**config.mk**
```make
export PLATFORM = ihp-sg13g2
export DESIGN_NAME = dac_serial_tx
export DESIGN_NICKNAME = d
export VERILOG_FILES = /design/src/rtl/dac_pkg.sv /design/src/rtl/dac_tick_div.sv /design/src/rtl/dac_serial_tx.sv
export SDC_FILE = /design/constraint.sdc
export NUM_CORES = 1
export LEC_CHECK = 0
export BUFFER_PORTS_ARGS = -buffer_cell sg13g2_buf_1
export CAP_MARGIN = 5
export CORE_MARGIN = 20
export CORE_UTILIZATION = 60
export CTS_CLUSTER_SIZE = 8
export DETAILED_ROUTE_END_ITERATION = 10
export PLACE_DENSITY = 0.8
export SYNTH_ARGS = -nofsm -noshare
export SYNTH_HDL_FRONTEND = slang
export SYNTH_SLANG_ARGS = --single-unit
```
**constraint.sdc**
```tcl
create_clock -name clk_X4 -period 3.1 [get_ports clk_X4]
set_input_delay 0.62 -clock clk_X4 [delete_from_list [all_inputs] [get_ports clk_X4]]
set_output_delay 0.62 -clock clk_X4 [all_outputs]
set_load 0.02 [all_outputs]
```
**src/rtl/dac_pkg.sv**
```systemverilog
// Shared types and DAC7611 defaults for the 3-wire serial DAC driver.
// Holds the frame FSM state enum and the idle pin levels.
package dac_pkg;

    typedef enum logic [2:0] {
        IDLE,
        SETUP,
        SHIFT,
        HOLD,
        GAP
    } state_t;

    localparam int DAC7611_DATA_W = 12;
    localparam int DAC7611_DIV    = 2;
    localparam int DAC7611_GAP    = 150;

    localparam logic SCLK_IDLE = 1'b1;
    localparam logic LD_IDLE   = 1'b0;

endpackage

```
**src/rtl/dac_tick_div.sv**
```systemverilog
// Free-running down-counter giving a one-cycle tick every DIV cycles.
// Ports: clk_X4, rst_n, load_i (restart period), tick_o (this cycle ends
// a period), pre_tick_o (next cycle ends a period).
module dac_tick_div #(
    parameter int DIV = 2
) (
    input  logic clk_X4,
    input  logic rst_n,
    input  logic load_i,
    output logic tick_o,
    output logic pre_tick_o
);

    localparam int CW = $clog2(DIV + 1);
    localparam logic [CW-1:0] RELOAD = CW'(DIV - 1);

    logic [CW-1:0] cnt_q, cnt_d;

    always_comb begin
        cnt_d = cnt_q - CW'(1);
        if (load_i || cnt_q == '0) begin
            cnt_d = RELOAD;
        end
    end

    always_ff @(posedge clk_X4 or negedge rst_n) begin
        if (!rst_n) begin
            cnt_q <= RELOAD;
        end else begin
            cnt_q <= cnt_d;
        end
    end

    assign tick_o     = (cnt_q == '0);
    assign pre_tick_o = (cnt_d == '0);

endmodule

```
**src/rtl/dac_serial_tx.sv**
```systemverilog
// Serial driver for DAC7611-class DACs: accepts a word on valid/ready and
// emits SETUP / SHIFT (MSB first) / HOLD / GAP on SCLK, SDI and LD.
// Ports: clk_X4, rst_n, enable, s_valid/s_data/s_ready (word input),
// dac_sclk/dac_sdi/dac_ld (pins), busy, done (end-of-HOLD pulse).
module dac_serial_tx
    import dac_pkg::*;
#(
    parameter int DATA_W  = DAC7611_DATA_W,
    parameter int DIV     = DAC7611_DIV,
    parameter int GAP_CYC = DAC7611_GAP
) (
    input  logic              clk_X4,
    input  logic              rst_n,
    input  logic              enable,
    input  logic              s_valid,
    input  logic [DATA_W-1:0] s_data,
    output logic              s_ready,
    output logic              dac_sclk,
    output logic              dac_sdi,
    output logic              dac_ld,
    output logic              busy,
    output logic              done
);

    localparam int BW = $clog2(DATA_W + 1);
    localparam int GW = $clog2(GAP_CYC + 1);

    state_t            state_q;
    logic [DATA_W-1:0] sh_q;
    logic [BW-1:0]     bit_q;
    logic [GW-1:0]     gap_q;
    logic              half_q;
    logic              sclk_q, sdi_q, ld_q;
    logic              ready_q, busy_q, done_q;
    logic              tick, pre_tick;

    // Divider is held in reload while idle so SETUP starts a full period.
    dac_tick_div #(
        .DIV (DIV)
    ) u_div (
        .clk_X4     (clk_X4),
        .rst_n      (rst_n),
        .load_i     (state_q == IDLE),
        .tick_o     (tick),
        .pre_tick_o (pre_tick)
    );

    always_ff @(posedge clk_X4 or negedge rst_n) begin
        if (!rst_n) begin
            state_q <= IDLE;
            sh_q    <= '0;
            bit_q   <= '0;
            gap_q   <= '0;
            half_q  <= 1'b0;
            sclk_q  <= SCLK_IDLE;
            sdi_q   <= 1'b0;
            ld_q    <= LD_IDLE;
            ready_q <= 1'b0;
            busy_q  <= 1'b0;
            done_q  <= 1'b0;
        end else if (!enable) begin
            state_q <= IDLE;
            sclk_q  <= SCLK_IDLE;
            sdi_q   <= 1'b0;
            ld_q    <= LD_IDLE;
            ready_q <= 1'b0;
            busy_q  <= 1'b0;
            done_q  <= 1'b0;
        end else begin
            done_q <= 1'b0;
            unique case (state_q)
                IDLE: begin
                    ready_q <= 1'b1;
                    if (s_valid && ready_q) begin
                        sh_q    <= s_data;
                        sdi_q   <= s_data[DATA_W-1];
                        ld_q    <= 1'b1;
                        sclk_q  <= 1'b1;
                        ready_q <= 1'b0;
                        busy_q  <= 1'b1;
                        state_q <= SETUP;
                    end
                end
                SETUP: begin
                    if (tick) begin
                        state_q <= SHIFT;
                        sclk_q  <= 1'b0;
                        half_q  <= 1'b0;
                        bit_q   <= BW'(DATA_W);
                    end
                end
                SHIFT: begin
                    if (tick) begin
                        if (!half_q) begin
                            sclk_q <= 1'b1;
                            half_q <= 1'b1;
                        end else if (bit_q == BW'(1)) begin
                            // SCLK stays high into HOLD; a one-cycle HOLD
                            // needs done raised on entry.
                            state_q <= HOLD;
                            sdi_q   <= 1'b0;
                            done_q  <= pre_tick;
                        end else begin
                            bit_q  <= bit_q - BW'(1);
                            sh_q   <= {sh_q[DATA_W-2:0], 1'b0};
                            sdi_q  <= sh_q[DATA_W-2];
                            sclk_q <= 1'b0;
                            half_q <= 1'b0;
                        end
                    end
                end
                HOLD: begin
                    if (tick) begin
                        state_q <= GAP;
                        ld_q    <= LD_IDLE;
                        gap_q   <= GW'(GAP_CYC);
                    end else begin
                        done_q <= pre_tick;
                    end
                end
                GAP: begin
                    if (gap_q == GW'(1)) begin
                        state_q <= IDLE;
                        busy_q  <= 1'b0;
                        ready_q <= 1'b1;
                    end else begin
                        gap_q <= gap_q - GW'(1);
                    end
                end
                default: state_q <= IDLE;
            endcase
        end
    end

    assign s_ready  = ready_q;
    assign dac_sclk = sclk_q;
    assign dac_sdi  = sdi_q;
    assign dac_ld   = ld_q;
    assign busy     = busy_q;
    assign done     = done_q;

endmodule

```
==> qor.txt, run 1 <==
Comb pwr share = 25.4%
TritonCTS clock tree = done
Max IR drop VDD = 3.50 mV
GR peak layer = Metal2
Root Buffer = buf_4
Vias in the first global route = 1,483
Top post-synthesis cells by area = dfrbpq_1 51%, mux2_1 12%, o21ai_1 5.1%
Max-cap violations = 0
DRT Wirelength = 5.35 mm
Setup violators final = 0
Most common cell on crit path = buf_1
Share of cells above drive strength 1 = 6.49%
Final antenna diode count = 0
Final net count = 244
Switching share of power = 26.0%
Largest net degree at the start of global routing = 9
Pre-antenna DRT Iters = 4
Mean post-synth cell area = 17.4 sq um
Crit-path cells = buf_1, and2_1, nand2_1, a21oi_1, nand3_1, buf_1, mux2_1
DRT antenna net count = 0
Syn Nets = 208
Yosys warnings = 1
Worst-skew pair later-pin latency = 0.23 ns
Port bufs = 21
Area leader, netlist = dfrbpq_1
Max-fanout violation count = 0
DRC = 0
Crit-path max FO = 8
Fmax = 632 MHz
Gr ovfl total = 0
First-pass GRT wire length = 8.83 mm
Clock-pin slew on the worst setup and hold paths = 0.04 ns
Dpl hpwl = 4.14 mm
CP Capture Type = flip-flop
Hold WC Path Type = flip-flop to flip-flop
Pwr/cell area = 426 mW/mm^2
Leak = 122 nW
Mapped Cells = 192
Top-area cell type share of the netlist area = 51.2%
I/O Pins = 22
Placed cell area = 0.00353 sq mm
Sequential fraction of the synthesis area = 51.2%
Worst Setup Start Kind = input port
Clock sink count = 35
Initial antenna violation count = 0
Via-to-Cell Ratio = 6.31
Skew final = 0.00774 ns
Metal4 Use GR = 0%
CTS max path bufs = 2
CP arrival = 1.69 ns
Yosys reg bits = 35
Net switching power = 0.407 mW
Die height = 115 microns
Die area = 0.0132 sq mm
H-tree depth = 3
Pint = 1.16 mW
Layout Area Growth over Synthesis = 10.0%
Core footprint = 0.00534 sq mm
Worst rel slew slack = 87.5%
Post-route cell area = 0.00368 sq mm
Clock network power share = 14.1%
Period utilisation layout = 51.0%
Sequential share of power = 60.5%
Via count = 1,458
Most common cell in the netlist = dfrbpq_1
GRT Overall Usage = 6.21%
Prevailing post-synth register cell = dfrbpq_1
WS Path Type = input port to flip-flop
Final Hold Fails = 0
Final Max Slew Viols = 0
Mapped Area = 0.00335 sq mm
Rows = 19
PostCTS Resize Cnt = 0
Initial Util = 62.6%
CTS Hold Buffers Added = 0
Die span in x = 115 microns
Slew at the pin with the worst max-slew slack = 0.312 ns
Metal2 Use GR = 16.0%
Unique cell type count in the Yosys netlist = 32
Slowest-stage cell, CP = nand3_1
Top cells by count, synth = 35 x dfrbpq_1, 22 x mux2_1, 19 x o21ai_1, 17 x nand2_1, 13 x nor2_1
RSZ-0062 raised after global routing = no
Metal3 Use GR = 9.65%
Drt wl/cell = 23.1 microns
N_taps = 0
Worst Path Required = 3.20 ns
RePlAce Congestion = 0.467
Detailed Route Iter0 Violations = 104
TNS Setup = 0 ns
Run status = completed
Setup bufs post-CTS = 0
TritonCTS Buffers = 9
Total Power = 1.57 mW
Minimum clock period after layout = 1.58 ns
Worst Hold Slack = 0.278 ns
Slowest stage delay, CP = 0.23 ns
## power by group through the flow
stage | logic, mW | registers [mW] | clock network (mW)
CTS | 0.399 | 0.950 | 0.223
detailed placement | 0.397 | 0.956 | 0
global placement | 0.384 | 0.948 | 0
finish | 0.399 | 0.949 | 0.221
global route | 0.442 | 0.967 | 0.243
floorplan | 0.315 | 0.933 | 0
## placed cells by master (no fill, tap or decap), drive strengths merged, types with 6 or more instances in the layout
cell,netlist,final
dfrbpq,35,35
and2,6,6
nand2,18,18
buf,6,40
o21ai,19,19
inv,9,14
mux2,22,22
nand3,8,8
nor2,14,14
nand2b,8,8
a21oi,10,10
## per-stage QoR
stage	instances	util, %	setup slack (ns)
global placement	217	66.0	1.35
CTS	231	68.9	1.52
floorplan	192	-	1.60
detailed placement	217	66.0	1.29
finish	231	68.9	1.52
global route	231	68.9	1.41
## path summary, 6_finish.rpt
| kind | start | to | slack [ns] | cells past startpoint |
|---|---|---|---|---|
| max | s_valid | sh_q[6] | 1.52 | 7 |
| min | u_div.cnt_q[0] | u_div.cnt_q[0] | 0.28 | 1 |
| max reg2reg | gap_q[2] | gap_q[3] | 1.61 | 6 |
| min reg2reg | u_div.cnt_q[0] | u_div.cnt_q[0] | 0.28 | 1 |
| max in group asynchronous | rst_n | state_q[0] | 1.92 | 3 |
| min in group asynchronous | rst_n | sh_q[6] | 0.65 | 1 |
## critical path, delay by kind of cell
kind / cells / cell delay (ns)
buffers and inverters: 2 / 0.28
multiplexers: 1 / 0.18
AO/OA/AOI/OAI: 1 / 0.16
AND/OR/NAND/NOR: 3 / 0.46
## final cells by class
cell class              instances  area (sq um)
flip-flops and latches         35          1710
fillers                       268          1660
multi-input cells             142          1540
repair buffers                 31           225
clock buffers                   9           131
inverters                       9          49.0
clock inverters                 5          27.2
## state kept, by name (all words and copies together), names as in the netlist
register	cells
sh_q	11
done	1
bit_q	4
u_div.cnt_q	2
state_q	3
half_q	1
gap_q	8
busy	1
dac_ld	1
dac_sclk	1
dac_sdi	1
s_ready	1
## logic make-up after synthesis
kind of cell | synth area share (%)
AO/OA/AOI/OAI | 11.5
XOR/XNOR | 1.30
buffers and inverters | 2.87
flip-flops | 51.2
multiplexers | 11.9
AND/OR/NAND/NOR | 21.1
## metal layers
metal / wire length [microns] / part of all wire [%] / vias up
Metal4: 161 / 3.0 / 2
Metal3: 2330 / 43 / 36
Metal5: 2 / 0.037 / -
Metal1: - / - / 773
Metal2: 2860 / 53 / 647
Note: power is estimated with default switching activity, not from simulation.
==> run 2, diff against run 1 <==
--- a/config.mk
+++ b/config.mk
@@ -8,10 +8,10 @@
 export BUFFER_PORTS_ARGS = -buffer_cell sg13g2_buf_1
 export CAP_MARGIN = 5
 export CORE_MARGIN = 20
-export CORE_UTILIZATION = 60
+export CORE_UTILIZATION = 58
 export CTS_CLUSTER_SIZE = 8
 export DETAILED_ROUTE_END_ITERATION = 10
-export PLACE_DENSITY = 0.8
+export PLACE_DENSITY = 0.77
 export SYNTH_ARGS = -nofsm -noshare
 export SYNTH_HDL_FRONTEND = slang
 export SYNTH_SLANG_ARGS = --single-unit
==> constraint.sdc (replaced) <==
create_clock -name clk_X4 -period 1.65 [get_ports clk_X4]
set_input_delay 0.33 -clock clk_X4 [delete_from_list [all_inputs] [get_ports clk_X4]]
set_output_delay 0.33 -clock clk_X4 [all_outputs]
set_load 0.02 [all_outputs]
==> qor.txt, run 2 (synthesis gave the netlist of run 1 again) <==
Final Hold Fails = 0
Run status = completed
Setup ws final = 0.180 ns
Share of cells above drive strength 1 = 6.84%
Die height = 116 microns
CTS max path bufs = 2
Setup violators final = 0
Die span in x = 116 microns
DRC = 0
Pwr/cell area = 800 mW/mm^2
Clock-pin slew on the worst setup and hold paths = 0.04 ns
Setup WS pre-CTS = 0.105 ns
Fmax = 680 MHz
Leading cell type in the layout, fill and taps excluded = dfrbpq_1
Commonest non-fill, non-tap cells in the layout = 35 x dfrbpq_1, 33 x buf_1, 22 x mux2_1
Reg with most FFs = sh_q
Max IR drop VDD = 3.66 mV
GRT Overall Usage = 6.11%
Worst rel slew slack = 86.4%
Setup bufs post-CTS = 0
Worst Setup Start Kind = flip-flop
PostCTS Resize Cnt = 0
N_taps = 0
Detailed Route Iter0 Violations = 127
Final antenna diode count = 0
Worst Path Required = 1.75 ns
Filler cell count = 269
Port bufs = 21
Root Buffer = buf_4
Post-route cell area = 0.00371 sq mm
H-tree depth = 3
DRT Wirelength = 5.63 mm
Via-to-Cell Ratio = 6.59
Leak = 125 nW
Dpl hpwl = 4.36 mm
Worst-skew pair later-pin latency = 0.22 ns
CTS Hold Buffers Added = 0
CP Capture Type = flip-flop
I/O Pins = 22
WS Path Type = flip-flop to flip-flop
Layout Area Growth over Synthesis = 10.7%
TritonCTS clock tree = done
Die area = 0.0134 sq mm
RSZ-0062 raised after global routing = no
Period utilisation layout = 89.1%
Slew at the pin with the worst max-slew slack = 0.340 ns
Skew final = 0.00529 ns
TritonCTS Buffers = 9
Final Max Slew Viols = 0
Hold WC Path Type = input port to flip-flop
Top Registers = sh_q: 11 flops, gap_q: 8 flops, bit_q: 4 flops
Core footprint = 0.00541 sq mm
Max-cap violations = 0
Vias in the first global route = 1,528
RePlAce Congestion = 0.491
Via count = 1,543
R2R setup slack = 0.18 ns
Placed cell area = 0.00355 sq mm
Max reg flops = 11
Crit-path max FO = 8
Largest net degree at the start of global routing = 9
TNS Setup = 0 ns
Initial antenna violation count = 0
DRT antenna net count = 0
Gr ovfl total = 0
Final net count = 247
Rows = 19
Drt wl/cell = 24.1 microns
First-pass GRT wire length = 9.30 mm
Minimum clock period after layout = 1.47 ns
Initial Util = 61.9%
Pre-antenna DRT Iters = 4
Max-fanout violation count = 0
CP arrival = 1.57 ns
Clock sink count = 35
## run 2: cell count changes in the layout (fill, tap and decap cells not counted), sizes merged
cell,delta
buf,+3
## run 2: critical path: stages, from the launching register on
cell      delay, ns
dfrbpq_1       0.24
inv_1          0.14
nand2_1        0.16
a21oi_1        0.18
nand3_1        0.25
buf_2          0.20
mux2_1         0.17
## run 2: through the flow
stage | power [mW] | hold WS (ns) | cells | util (%)
after CTS | 2.96 | 0.277 | 234 | 68.5
after global routing | 3.11 | 0.277 | 234 | 68.5
final | 2.96 | 0.288 | 234 | 68.5
after floorplan | 2.34 | 0.253 | 192 | -
after detailed placement | 2.55 | 0.280 | 220 | 65.6
after global placement | 2.51 | 0.268 | 220 | 65.6
## run 2: final timing paths
check,endpoint,cells after the start,start
hold reg to reg,busy,2,busy
max in group asynchronous,u_div.cnt_q[1],3,rst_n
setup / recovery,sh_q[7],6,state_q[1]
min in group asynchronous,sh_q[5],1,rst_n
setup reg to reg,sh_q[7],6,state_q[1]
hold / removal,sh_q[0],3,s_data[0]
## run 2: routing by layer
layer,vias to the layer above,wire length (microns),global-route usage [%]
Metal1,785,-,-
Metal2,711,3080,17.0
Metal3,47,2380,8.58
Metal4,0,173,0
Metal5,-,0,0
## run 2: power breakdown
| part | internal (mW) | switching [mW] |
|---|---|---|
| Combinational | 0.365 | 0.403 |
| Sequential | 1.61 | 0.172 |
| Clock | 0.209 | 0.203 |
| Total | 2.19 | 0.779 |
## run 2: layout make-up
type	instances	area, sq um	area share, %
clock buffer	9	131	3.52
inverter	9	49.0	1.32
timing repair buffer	34	249	6.71
sequential	35	1710	46.3
multi-input combinational	142	1540	41.5
clock inverter	5	27.2	0.734
